`src/rtl/population_count_accumulator.sv`:
```
// Packet popcount accumulator: sums per-word popcounts over a valid/ready packet and
// presents total + word count. Optional macro POPCOUNT_SATURATE_EN clamps on overflow.

module population_count_combinational #(
  parameter int DATA_WIDTH = 32,
  parameter int CNT_WIDTH  = $clog2(DATA_WIDTH) + 1
) (
  input  logic [DATA_WIDTH-1:0] data_i,
  output logic [CNT_WIDTH-1:0]  count_o
);
  always_comb begin
    count_o = '0;
    for (int i = 0; i < DATA_WIDTH; i++) count_o = count_o + CNT_WIDTH'(data_i[i]);
  end
endmodule

module population_count_accumulator #(
  parameter int DATA_WIDTH     = 32,
  parameter int ACC_WIDTH      = 16,
  parameter int WORD_CNT_WIDTH = 8
) (
  input  logic                      clk_i,
  input  logic                      rst_n_i,
  input  logic [DATA_WIDTH-1:0]     data_i,
  input  logic                      valid_i,
  input  logic                      last_i,
  output logic                      ready_o,
  output logic [ACC_WIDTH-1:0]      count_o,
  output logic [WORD_CNT_WIDTH-1:0] words_o,
  output logic                      overflow_o,
  output logic                      valid_o,
  input  logic                      ready_i
);
  localparam int PC_W = $clog2(DATA_WIDTH) + 1;

  typedef enum logic {ST_ACC, ST_OUT} state_t;

  state_t                    state_q, state_d;
  logic [ACC_WIDTH-1:0]      acc_q, acc_d;
  logic [WORD_CNT_WIDTH-1:0] word_cnt_q, word_cnt_d;
  logic                      ovf_q, ovf_d;
  logic [ACC_WIDTH-1:0]      count_q, count_d;
  logic [WORD_CNT_WIDTH-1:0] words_q, words_d;
  logic                      ovf_out_q, ovf_out_d;

  logic [PC_W-1:0]      pc;
  logic [ACC_WIDTH:0]   sum;
  logic                 carry;

  population_count_combinational #(.DATA_WIDTH(DATA_WIDTH), .CNT_WIDTH(PC_W)) u_pc (
    .data_i  (data_i),
    .count_o (pc)
  );

  // One spare bit above the accumulator catches the carry for overflow detection.
  assign sum   = {1'b0, acc_q} + {{(ACC_WIDTH+1-PC_W){1'b0}}, pc};
  assign carry = sum[ACC_WIDTH];

  always_comb begin
    state_d    = state_q;
    acc_d      = acc_q;
    word_cnt_d = word_cnt_q;
    ovf_d      = ovf_q;
    count_d    = count_q;
    words_d    = words_q;
    ovf_out_d  = ovf_out_q;
    case (state_q)
      ST_ACC: begin
        if (valid_i) begin
          word_cnt_d = word_cnt_q + WORD_CNT_WIDTH'(1);
          ovf_d      = ovf_q | carry;
`ifdef POPCOUNT_SATURATE_EN
          acc_d      = (ovf_q | carry) ? '1 : sum[ACC_WIDTH-1:0];
`else
          acc_d      = sum[ACC_WIDTH-1:0];
`endif
          if (last_i) begin
            state_d   = ST_OUT;
            count_d   = acc_d;
            words_d   = word_cnt_d;
            ovf_out_d = ovf_d;
          end
        end
      end
      ST_OUT: begin
        // Result registers keep the last packet after the handshake; only the
        // running state is cleared for the next packet.
        if (ready_i) begin
          state_d    = ST_ACC;
          acc_d      = '0;
          word_cnt_d = '0;
          ovf_d      = 1'b0;
        end
      end
      default: state_d = ST_ACC;
    endcase
  end

  always_ff @(posedge clk_i or negedge rst_n_i) begin
    if (!rst_n_i) begin
      state_q    <= ST_ACC;
      acc_q      <= '0;
      word_cnt_q <= '0;
      ovf_q      <= 1'b0;
      count_q    <= '0;
      words_q    <= '0;
      ovf_out_q  <= 1'b0;
    end else begin
      state_q    <= state_d;
      acc_q      <= acc_d;
      word_cnt_q <= word_cnt_d;
      ovf_q      <= ovf_d;
      count_q    <= count_d;
      words_q    <= words_d;
      ovf_out_q  <= ovf_out_d;
    end
  end

  assign ready_o    = (state_q == ST_ACC);
  assign valid_o    = (state_q == ST_OUT);
  assign count_o    = count_q;
  assign words_o    = words_q;
  assign overflow_o = ovf_out_q;
endmodule

```
`config.mk`:
```
export PLATFORM = ihp-sg13g2
export DESIGN_NAME = population_count_accumulator
export DESIGN_NICKNAME = d
export VERILOG_FILES = /design/src/rtl/population_count_accumulator.sv
export SDC_FILE = /design/constraint.sdc
export NUM_CORES = 1
export LEC_CHECK = 0
export BUFFER_PORTS_ARGS = -buffer_cell sg13g2_buf_4
export CORE_ASPECT_RATIO = 0.6
export CORE_MARGIN = 35
export CORE_UTILIZATION = 60
export CTS_BUF_LIST = sg13g2_buf_16
export DETAILED_ROUTE_END_ITERATION = 16
export HOLD_SLACK_MARGIN = 0.1
export PLACE_DENSITY_LB_ADDON = 0.2
export SLEW_MARGIN = 20
export SYNTH_ARGS = -nofsm -noshare
export SYNTH_HDL_FRONTEND = slang
export SYNTH_SLANG_ARGS = --single-unit
```
`constraint.sdc`:
```
create_clock -name clk_i -period 4.4 [get_ports clk_i]
set_input_delay 0.44 -clock clk_i [delete_from_list [all_inputs] [get_ports clk_i]]
set_output_delay 0.44 -clock clk_i [all_outputs]
set_load 0.01 [all_outputs]
```
Word-level counts from Yosys, hierarchy flattened
Cells that the tools add are included.
Widths: inputs -> output; s select.

storage, ports and cells
  flip-flop bits (word level) = 51
  bits in latches = 0
  memory bits (writable) = 0
  bits in read-only memories = 0
  word-level logic and storage cells = 59
  memories = 0

cells by class
  add/subtract/negate cells = 33
  multiply operators = 0
  div/mod/pow operators = 0
  magnitude comparators = 0
  eq/ne operators = 2
  shift operators = 0
  multiplexer cells = 13
  bitwise gates (word level) = 2
  reductions and logical operators = 2

operator list
  operator             count
  $add 6x1->6          30
  $mux 16              2
  $pmux 16 s2          1
  $add 16x6->17        1
  $mux 8               2
  $pmux 8 s2           1
  $add 8x1->8 const B  1
  $mux 1               5
  $ne 2x2->1 const B   2
  $pmux 1 s2           2
  $reduce_and 3->1     1
  $add 1x1->2          1
  $reduce_and 2->1     1
  $not 1->1            1
  $or 1x1->1           1

Longest topological paths before layout
Gate-level depths: netlist of the first run.

  depth after elaboration = 35
  gate-level depth with buffers = 24
  gate-level depth less buffers = 18

By module
Synthesis of the first run repeated with hierarchy kept, for this count alone.

second synthesis, totals
  cell total of the unflattened synthesis = 537
  area, all modules = 7418.8 um2

modules (own cells, without submodules)
  module                          times used  cells an instance  area an instance (um2)  seq. area each (um2)
  population_count_accumulator    1           286                4811.8                  2498.4
  population_count_combinational  1           251                2607.1                  0.0

Worst setup path after synthesis of the first run
OpenSTA, ideal clock, no wires.

  path type = in2reg
  from = input port data_i[26]
  to = register count_q[12], in the netlist count_o[12]
  library setup time = 121 ps
  data arrival time = 3554 ps
  data required time = 4279 ps
  slack = 725 ps
  cell stages on the path = 21
  cells stage by stage = buf_8 -> xnor2_1 -> xor2_1 -> xnor2_1 -> xor2_1 -> xnor2_1 -> xnor2_1 -> xnor2_1 -> a21o_2 -> buf_8 -> or2_1 -> a221oi_1 -> nand2b_1 -> a221oi_1 -> nor3_1 -> nand2b_1 -> a221oi_1 -> buf_4 -> nor3_2 -> mux2_1 -> nand2b_1

between the ends
  word-level cells in the longest chain between the ends = 7

ends and longest elaborated chain
  item                      line  text
  start, declared           24    input logic [DATA_WIDTH-1:0] data_i,
  $add 6x1->6 (6 in a row)  13    for (int i = 0; i < DATA_WIDTH; i++) count_o = count_o + CNT_WIDTH'(data_i[i]);
  $add 16x6->17             56    assign sum = {1'b0, acc_q} + {{(ACC_WIDTH+1-PC_W){1'b0}}, pc};
  end signal, assigned      113   count_q <= count_d;
  end, declared             42    logic [ACC_WIDTH-1:0] count_q, count_d;

Every way passes these cells.
A chain may end at the register's enable or synchronous reset.

Worst setup path in the final report of the first run
  from = input port data_i[26]
  to = register count_q[10], in the netlist count_o[10]

Same word-level chain as after synthesis.

==> reports/metrics.yaml, run 1 <==
synth:
  yosysWarnings: 1
  synth_cell_types: 36
  ys_seq_elements: 51
  synth_flop_cell: "dfrbpq_1"
  yosysSeqAreaShare_pct: 30.21
  netlist_instances: 631
  syn_area_um2: 8272
  syn_nets: 668
  syn_avg_cell_area_um2: 13.11
worst_hold_path:
  hold_path_class: "flop to flop"
setup_path:
  critPathKind: "input pin to flop"
  cp-end-kind: "flop"
  cp-start-kind: "input pin"
  required_ns: 4.43
  cp.arrival_ns: 4.14
  critPathMaxFanout: 8
die:
  dieArea_um2: 35660
  initial_utilization_pct: 62.93
  io_pins: 64
  die_w_um: 221.6
  core_area_um2: 13150
  taps: 0
  rows: 23
  die_h_um: 161.0
drt:
  post_drt_wl_per_cell_um: 24.23
  viasPerCell: 6.587
  wl_um: 17040
  drt_iter0_drc: 351
  dr.pass1.iters: 4
  vias: 4631
  drc_errors: 0
  ant_nets: 0
timing:
  skew_ns: 0.004116
  clock.fmax_mhz: 243.4
  period_share_pct: 93.37
  setup_slack_ns: 0.2919
  finalMaxSlewViolations: 0
  max_slew.worst_pin.slew_ns: 0.3025
  grt_setup_unrepaired: "no"
  hold_ws_ns: 0.2812
  finalHoldViolations: 0
  setup_viol: 0
  max_slew_margin_pct: 87.94
  tns_ns: 0
  drv_fanout: 0
  min_period_ns: 4.108
placement:
  port_buffers: 63
  dpl_cell_area_um2: 9043
  gp_congestion: 0.5198
  dp_slack_ns: 0.1173
  dp.cells: 685
  hpwl_um: 13960
pwr:
  power-per-cell-area_nw_per_um2: 329.1
  p_leak_nw: 288.2
  ir_drop_mv: 6.452
cts:
  insertion_delay_ns: 0.16
  max-clock-path-buffers: 2
  clkTransAtPathRegs_ns: 0.02
  cts-root-buf: "buf_16"
  htreeDepth: 3
  post_cts_resize_count: 0
  numCtsBuffers: 9
  cts_hold_buf: 0
  cts_sinks: 51
  tritoncts: "done"
  post-cts-setup-buffers: 0
grt:
  grt_overflow_total: 0
  grt_max_degree: 9
  grt_pass1_vias: 4614
  grt_pass1_wl_um: 27500
  grt_antenna_before_repair: 0
  gr-usage-all-layers_pct: 6.280
cells_and_area:
  layout-drive-gt1-share_pct: 12.23
  nets: 737
  final_area_um2: 9526
  final_cells: 703
  n_antenna_cell: 0
  final_cell_mix: "nand2_1 (82), o21ai_1 (71), xnor2_1 (65), buf_4 (63), dfrbpq_1 (51)"
  layout_commonest_cell: "nand2_1"
  syn2layout_area_growth_pct: 15.16
outcome:
  status: "complete, no violations"
run:
  cap_violations: 0
per-layer routing:
metal / vias up / GRT usage [%] / wire length, um
Metal2: 2140 / 13.81 / 7974
Metal1: 2351 / - / -
Metal3: 140 / 11.43 / 8507
Metal4: 0 / 0.07220 / 554
Metal5: - / 0 / 0
registers in the layout, summed over array words and instances, names as in the netlist:
signal,count
words_o,8
word_cnt_q,8
acc_q,16
count_o,16
ovf_q,1
overflow_o,1
valid_o,1
layout make-up:
class,count,area (um2)
Clock buffer,9,408.2
Sequential cell,51,2498
Fill cell,626,3620
Inverter,23,125.2
Timing Repair Buffer,102,1216
Multi-Input combinational cell,513,5251
Clock inverter,5,27.22
cell usage after synthesis (all sizes together) (12+ instances only):
master | instances | area, um2
a21o | 17 | 219.5
a21oi | 40 | 373.8
a22oi | 16 | 173.6
buf | 44 | 397.4
dfrbpq | 51 | 2498
inv | 23 | 125.2
nand2 | 84 | 616.9
nand2b | 18 | 163.3
nand3 | 22 | 199.6
nor2 | 39 | 290.3
nor3 | 38 | 352.0
o21ai | 71 | 644.1
or2 | 12 | 108.9
xnor2 | 65 | 943.5
xor2 | 15 | 217.7
through the flow:
stage | total power, W | utilization (%)
2_1_floorplan | 0.002330 | -
3_3_place_gp | 0.002586 | 68.79
3_5_place_dp | 0.002664 | 68.79
4_1_cts | 0.003113 | 72.10
5_1_grt | 0.003345 | 72.46
6_report | 0.003135 | 72.46
path summary, 6_finish.rpt:
| check | slack, ns | from | end | depth (start not counted) |
|---|---|---|---|---|
| max in group asynchronous | 3.16 | rst_n_i | words_o[0] | 4 |
| min in group asynchronous | 0.48 | rst_n_i | acc_q[10] | 1 |
| max reg2reg | 2.54 | acc_q[0] | count_o[10] | 11 |
| min | 0.28 | words_o[5] | words_o[5] | 2 |
| max | 0.29 | data_i[26] | count_o[10] | 22 |
| min reg2reg | 0.28 | words_o[5] | words_o[5] | 2 |
logic make-up (layout without fill, tap and decap cells):
| family | after synthesis | count (layout) | synth area share [%] |
|---|---|---|---|
| xor gates and xnor gates | 80 | 80 | 14.04 |
| AOI/OAI and AO/OA | 154 | 154 | 18.81 |
| buffers and inverters | 67 | 139 | 6.318 |
| muxes | 5 | 5 | 1.097 |
| and+or+nand+nor | 274 | 274 | 29.53 |
| DFF | 51 | 51 | 30.21 |
critical path, cell delays in order:
cell      delay [ns]
buf_4           0.09
xnor2_1         0.17
xor2_1          0.27
xnor2_1         0.14
buf_2           0.12
xor2_1          0.23
xnor2_1         0.27
xnor2_1         0.21
xnor2_1         0.15
a21o_2          0.22
or2_1           0.14
a221oi_1        0.26
nand2b_1        0.17
a221oi_1        0.09
nor3_1          0.22
nand2b_1        0.13
a221oi_1        0.10
nor3_2          0.13
buf_1           0.22
buf_1           0.19
nand3b_1        0.10
nand4_1         0.10
power by group:
| group | total (W) | internal [W] | switching [W] |
|---|---|---|---|
| clock | 0.000437 | 0.000301 | 0.000136 |
| combinational | 0.00188 | 0.000794 | 0.00108 |
| sequential | 0.000820 | 0.000771 | 0.0000490 |
(Power assumes the default switching activity.)
==> run 2: changes to the inputs <==
- CELL_PAD_IN_SITES_DETAIL_PLACEMENT: not set -> 0
- CELL_PAD_IN_SITES_GLOBAL_PLACEMENT: not set -> 1
- CORE_UTILIZATION: 60 -> 45
==> run 2 against run 1 <==
Wire length shrank 0.28%; hold slack gained 0.0034 ns; flip-flop and latch count is the same; total power down 0.37%; critical path depth shrank 1; die area rose by 20%; core utilization decreased by 19 points; critical path type unchanged.
==> reports/metrics.yaml, run 2 (synthesis gave the netlist of run 1 again) <==
outcome:
  status: "complete, no violations"
cells_and_area:
  multi_input_area_um2: 5251  # unchanged
  final_area_um2: 9488  # -0.40%
  final_cell_mix: "nand2_1 (82), o21ai_1 (71), xnor2_1 (65), buf_4 (63), dfrbpq_1 (51)"
  final-seq-area_um2: 2498  # unchanged
  nets: 734  # -0.41%
  n_antenna_cell: 0  # unchanged
  layout-drive-gt1-share_pct: 12.14  # -0.090 points
  layout_commonest_cell: "nand2_1"
  syn2layout_area_growth_pct: 14.70
  fillCellCount: 1046  # +67%
timing:
  finalMaxSlewViolations: 0  # unchanged
  min_period_ns: 4.095  # -0.01304 ns
  max_slew.worst_pin.slew_ns: 0.3140  # +0.01156 ns
  clock.fmax_mhz: 244.2  # +0.32%
  grt_setup_unrepaired: "no"
  skew_ns: 0.002843  # -0.001274 ns
  tns_ns: 0  # unchanged
  max_slew_margin_pct: 87.48  # -0.46 points
  period_share_pct: 93.07  # -0.30 points
  drv_fanout: 0  # unchanged
  hold_ws_ns: 0.2846  # +0.003404 ns
  finalHoldViolations: 0  # unchanged
  setup_viol: 0  # unchanged
grt:
  gr-usage-all-layers_pct: 5.223  # -1.1 points
  grt_overflow_total: 0  # unchanged
  grt_pass1_wl_um: 27810  # +1.1%
  grt_pass1_vias: 4676  # +1.3%
  grt_max_degree: 9  # unchanged
  grt_antenna_before_repair: 0  # unchanged
drt:
  vias: 4421  # -4.5%
  dr.pass1.iters: 4  # unchanged
  drc_errors: 0  # unchanged
  route.layer.metal2.wl_um: 7998  # +0.30%
  dr_wl_metal4_um: 219  # -60%
  dr_wl_metal3_um: 8770  # +3.1%
  viasPerCell: 6.316  # -4.1%
  drt_iter0_drc: 172  # -51%
  post_drt_wl_per_cell_um: 24.27  # +0.15%
  wl_um: 16990  # -0.28%
  ant_nets: 0  # unchanged
setup_path:
  crit_family: "XOR/XNOR gates"
  cp-start-kind: "input pin"
  crit_slowest_cell: "xor2_1"
  worst-path-buf-inv: 3  # -1
  cp_common_cell: "xnor2_1"
  critPathMaxFanout: 7  # -1
  critPathKind: "input pin to flop"
  cp-end-kind: "flop"
  worstPathCellList: "buf_4 -> xnor2_1 -> xor2_1 -> xnor2_1 -> xor2_1 -> xnor2_1 -> buf_2 -> xnor2_1 -> xnor2_1 -> a21o_2 -> or2_1 -> a221oi_1 -> nand2b_1 -> nand2_1 -> xnor2_1 -> nand2_1 -> a221oi_1 -> buf_1 -> nor2_1 -> xnor2_1 -> o21ai_1"
  cp.arrival_ns: 4.12  # -0.02 ns
  critPathMaxStageDelay_ns: 0.29  # +0.02 ns
  required_ns: 4.43  # about the same
  reg2reg_setup_slack_ns: 2.58  # +0.04 ns
die:
  io_pins: 64  # unchanged
  taps: 0  # unchanged
  core_area_um2: 17830  # +36%
  dieArea_um2: 42890  # +20%
  die_w_um: 245.0  # +11%
  initial_utilization_pct: 46.39  # -17 points
  die_h_um: 175.0  # +8.7%
  rows: 27  # +17%
cts:
  tritoncts: "done"
  cts-root-buf: "buf_16"
  cts_hold_buf: 0  # unchanged
  numCtsBuffers: 9  # unchanged
  clkTransAtPathRegs_ns: 0.02  # about the same
  insertion_delay_ns: 0.16  # about the same
  cts_sinks: 51  # unchanged
  max-clock-path-buffers: 2  # unchanged
  htreeDepth: 3  # unchanged
pwr:
  p_leak_nw: 572.5  # +99%
  ir_drop_mv: 14.39  # +120%
  power-per-cell-area_nw_per_um2: 329.2  # about the same
placement:
  port_buffers: 63  # unchanged
  hpwl_um: 14010  # +0.37%
  gp_congestion: 0.5209  # +0.21%
  dpl_cell_area_um2: 9043  # unchanged
worst_hold_path:
  hold_path_class: "flop to flop"
run:
  cap_violations: 0  # unchanged
[run 2: cell count changes in the layout (fill, tap and decap cells not counted)]
cell | previous run | this run
buf_8 | 1 | 0
buf_1 | 37 | 35
[run 2: area by class of cell]
cell class              instances  area share [%]
multi-input cells             513           55.35
flip-flops and latches         51           26.33
repair buffers                 99           12.41
clock buffers                   9           4.303
inverters                      23           1.320
clock inverters                 5          0.2869
[run 2: final timing paths]
check / to / from / depth (start not counted)
min reg2reg: count_o[2] / count_o[2] / 2
max in group asynchronous: overflow_o / rst_n_i / 4
min: count_o[2] / count_o[2] / 2
max reg2reg: ovf_q / acc_q[0] / 10
max: count_o[6] / data_i[26] / 21
min in group asynchronous: acc_q[10] / rst_n_i / 1
[run 2: per-layer routing]
layer	vias up	part of all wire, %	track usage (%)
Metal1	2345	-	-
Metal2	2008	47	11.08
Metal3	68	52	9.885
Metal4	0	1.3	0.009948
Metal5	-	0	0
[run 2: where the power goes]
group | switching (W) | internal (W) | total [W]
Combinational | 0.00107 | 0.000791 | 0.00186
Sequential | 0.0000495 | 0.000771 | 0.000821
Clock | 0.000138 | 0.000301 | 0.000439
Total | 0.00126 | 0.00186 | 0.00312
[run 2: what timing repair did]
item,4_1_cts,5_1_grt
resized for setup,0,0
setup buffers,0,1
endpoints found under the setup margin,0,6
[run 2: worst min-delay path, stage by stage, from the launching register on]
cell and delay [ns]:
dfrbpq_1 0.17, nand2_1 0.04, o21ai_1 0.04
[run 2: per-stage QoR]
| step | setup slack, ns | total power (W) | util [%] | std cells |
|---|---|---|---|---|
| floorplan | 0.7251 | 0.002330 | - | 631 |
| global route | 0.03520 | 0.003356 | 53.21 | 700 |
| finish | 0.3050 | 0.003123 | 53.21 | 700 |
| CTS | 0.3042 | 0.003123 | 53.15 | 699 |
| detailed placement | 0.1527 | 0.002673 | 50.71 | 685 |
| global placement | 0.3367 | 0.002637 | 50.71 | 685 |
==> run 3: changes to the inputs <==
- CORE_UTILIZATION: 45 -> 46
- PLACE_DENSITY_LB_ADDON: 0.2 -> 0.1
- REMOVE_ABC_BUFFERS: not set -> 1
==> run 3 against run 2 <==
Die area decreased by 1.4%; flip-flop and latch count unchanged; clock skew increased by 0.0011 ns; via count decreased by 0.93%; register-to-register slack improved by 0.02 ns; critical path depth is 1 higher; first-iteration DRC count up 26%; sequential power is essentially flat; wire length decreased by 0.27%.
==> reports/metrics.yaml, run 3 (synthesis gave the netlist of run 1 again) <==
outcome:
  status: "complete, no violations"
setup_path:
  critPathMaxFanout: 7  # unchanged
  required_ns: 4.42  # about the same
  cp.arrival_ns: 4.04  # -0.08 ns
  cp-start-kind: "input pin"
  cp-end-kind: "flop"
  critPathKind: "input pin to flop"
cells_and_area:
  n_antenna_cell: 0  # unchanged
  syn2layout_area_growth_pct: 14.89
  final_cell_mix: "nand2_1 (82), o21ai_1 (71), xnor2_1 (65), buf_4 (63), dfrbpq_1 (51)"
  final_cells: 702  # +0.29%
  layout-drive-gt1-share_pct: 12.25  # +0.11 points
  layout_commonest_cell: "nand2_1"
  nets: 736  # +0.27%
grt:
  grt_overflow_total: 0  # unchanged
  grt_pass1_wl_um: 27150  # -2.4%
  gr-usage-all-layers_pct: 5.253  # +0.030 points
  grt_pass1_vias: 4479  # -4.2%
  grt_max_degree: 9  # unchanged
  grt_antenna_before_repair: 0  # unchanged
die:
  initial_utilization_pct: 48.71  # +2.3 points
  taps: 0  # unchanged
  dieArea_um2: 42270  # -1.4%
  die_w_um: 243.1  # -0.78%
  die_h_um: 173.9  # -0.66%
  io_pins: 64  # unchanged
  rows: 26  # -3.7%
  core_area_um2: 16980  # -4.8%
pwr:
  power-per-cell-area_nw_per_um2: 330.8  # +0.50%
  p_total_w: 0.003144  # +0.67%
  p_leak_nw: 521.0  # -9.0%
  ir_drop_mv: 8.256  # -43%
timing:
  min_period_ns: 4.014  # -0.08121 ns
  tns_ns: 0  # unchanged
  finalMaxSlewViolations: 0  # unchanged
  max_slew.worst_pin.slew_ns: 0.3639  # +0.04988 ns
  hold_ws_ns: 0.2831  # -0.001436 ns
  skew_ns: 0.003913  # +0.001071 ns
  setup_viol: 0  # unchanged
  max_slew_margin_pct: 85.49  # -2.0 points
  drv_fanout: 0  # unchanged
  clock.fmax_mhz: 249.1  # +2.0%
  period_share_pct: 91.22  # -1.8 points
  setup_slack_ns: 0.3862  # +0.08121 ns
  grt_setup_unrepaired: "no"
  finalHoldViolations: 0  # unchanged
drt:
  vias: 4380  # -0.93%
  ant_nets: 0  # unchanged
  drt_iter0_drc: 217  # +26%
  viasPerCell: 6.239  # -1.2%
  drc_errors: 0  # unchanged
  dr.pass1.iters: 4  # unchanged
  wl_um: 16940  # -0.27%
  post_drt_wl_per_cell_um: 24.13  # -0.55%
cts:
  numCtsBuffers: 9  # unchanged
  tritoncts: "done"
  max-clock-path-buffers: 2  # unchanged
  cts_sinks: 51  # unchanged
  cts-root-buf: "buf_16"
  cts_hold_buf: 0  # unchanged
  clkTransAtPathRegs_ns: 0.02  # about the same
  insertion_delay_ns: 0.16  # about the same
  post_cts_resize_count: 0  # unchanged
  htreeDepth: 3  # unchanged
placement:
  gp_congestion: 0.5286  # +1.5%
  hpwl_um: 14120  # +0.80%
  dp_slack_ns: 0.1162  # -0.03653 ns
  dp.cells: 685  # unchanged
  port_buffers: 63  # unchanged
run:
  cap_violations: 0  # unchanged
worst_hold_path:
  hold_path_class: "flop to flop"
## run 3: path summary, 6_finish.rpt
path                       startpoint           to  slack, ns  depth (start not counted)
max                        data_i[26]   count_o[8]       0.39                         22
min                        count_o[2]   count_o[2]       0.28                          2
max reg2reg                  acc_q[0]        ovf_q       2.60                         10
min reg2reg                count_o[2]   count_o[2]       0.28                          2
max in group asynchronous     rst_n_i   words_o[7]       3.27                          4
min in group asynchronous     rst_n_i  count_o[14]       0.48                          1
## run 3: power breakdown
part / switching, W / internal, W
Combinational: 0.00109 / 0.000795
Clock: 0.000140 / 0.000301
Sequential: 0.0000514 / 0.000771
## run 3: repair_timing
item,in CTS,in global routing
endpoints found under the hold margin,0,0
setup endpoints to repair,0,20
setup buffers,0,3
## run 3: per-layer routing
layer / vias up / wire (um) / part of all wire [%] / global-route usage, %
Metal2: 1978 / 8088 / 48 / 10.97
Metal5: - / 0 / 0 / 0
Metal3: 50 / 8689 / 51 / 10.08
Metal4: 0 / 165 / 0.97 / 0
Metal1: 2352 / - / - / -
## run 3: critical path, cell delays in order
cell,delay (ns)
buf_4,0.09
xnor2_1,0.17
xor2_1,0.29
xnor2_1,0.15
buf_2,0.13
xor2_1,0.22
xnor2_1,0.14
buf_2,0.13
xnor2_1,0.15
xnor2_1,0.14
a21o_2,0.22
or2_1,0.14
a221oi_1,0.26
nand2b_1,0.17
nand2_1,0.13
xnor2_1,0.23
nand2_1,0.11
a221oi_1,0.23
nor3_2,0.14
buf_1,0.14
xnor2_1,0.12
o21ai_1,0.09
## run 3: cell type report
| class | count | area, um2 |
|---|---|---|
| repair buffers | 101 | 1194 |
| flip-flops and latches | 51 | 2498 |
| inverters | 23 | 125.2 |
| multi-input cells | 513 | 5251 |
| clock inverters | 5 | 27.22 |
| clock buffers | 9 | 408.2 |
| fillers | 969 | 7479 |
## run 3: stage by stage
step	utilization, %	area, um2
floorplan	-	7875
global placement	53.25	9043
detailed placement	53.25	9043
CTS	55.81	9478
global route	55.96	9504
finish	55.96	9504
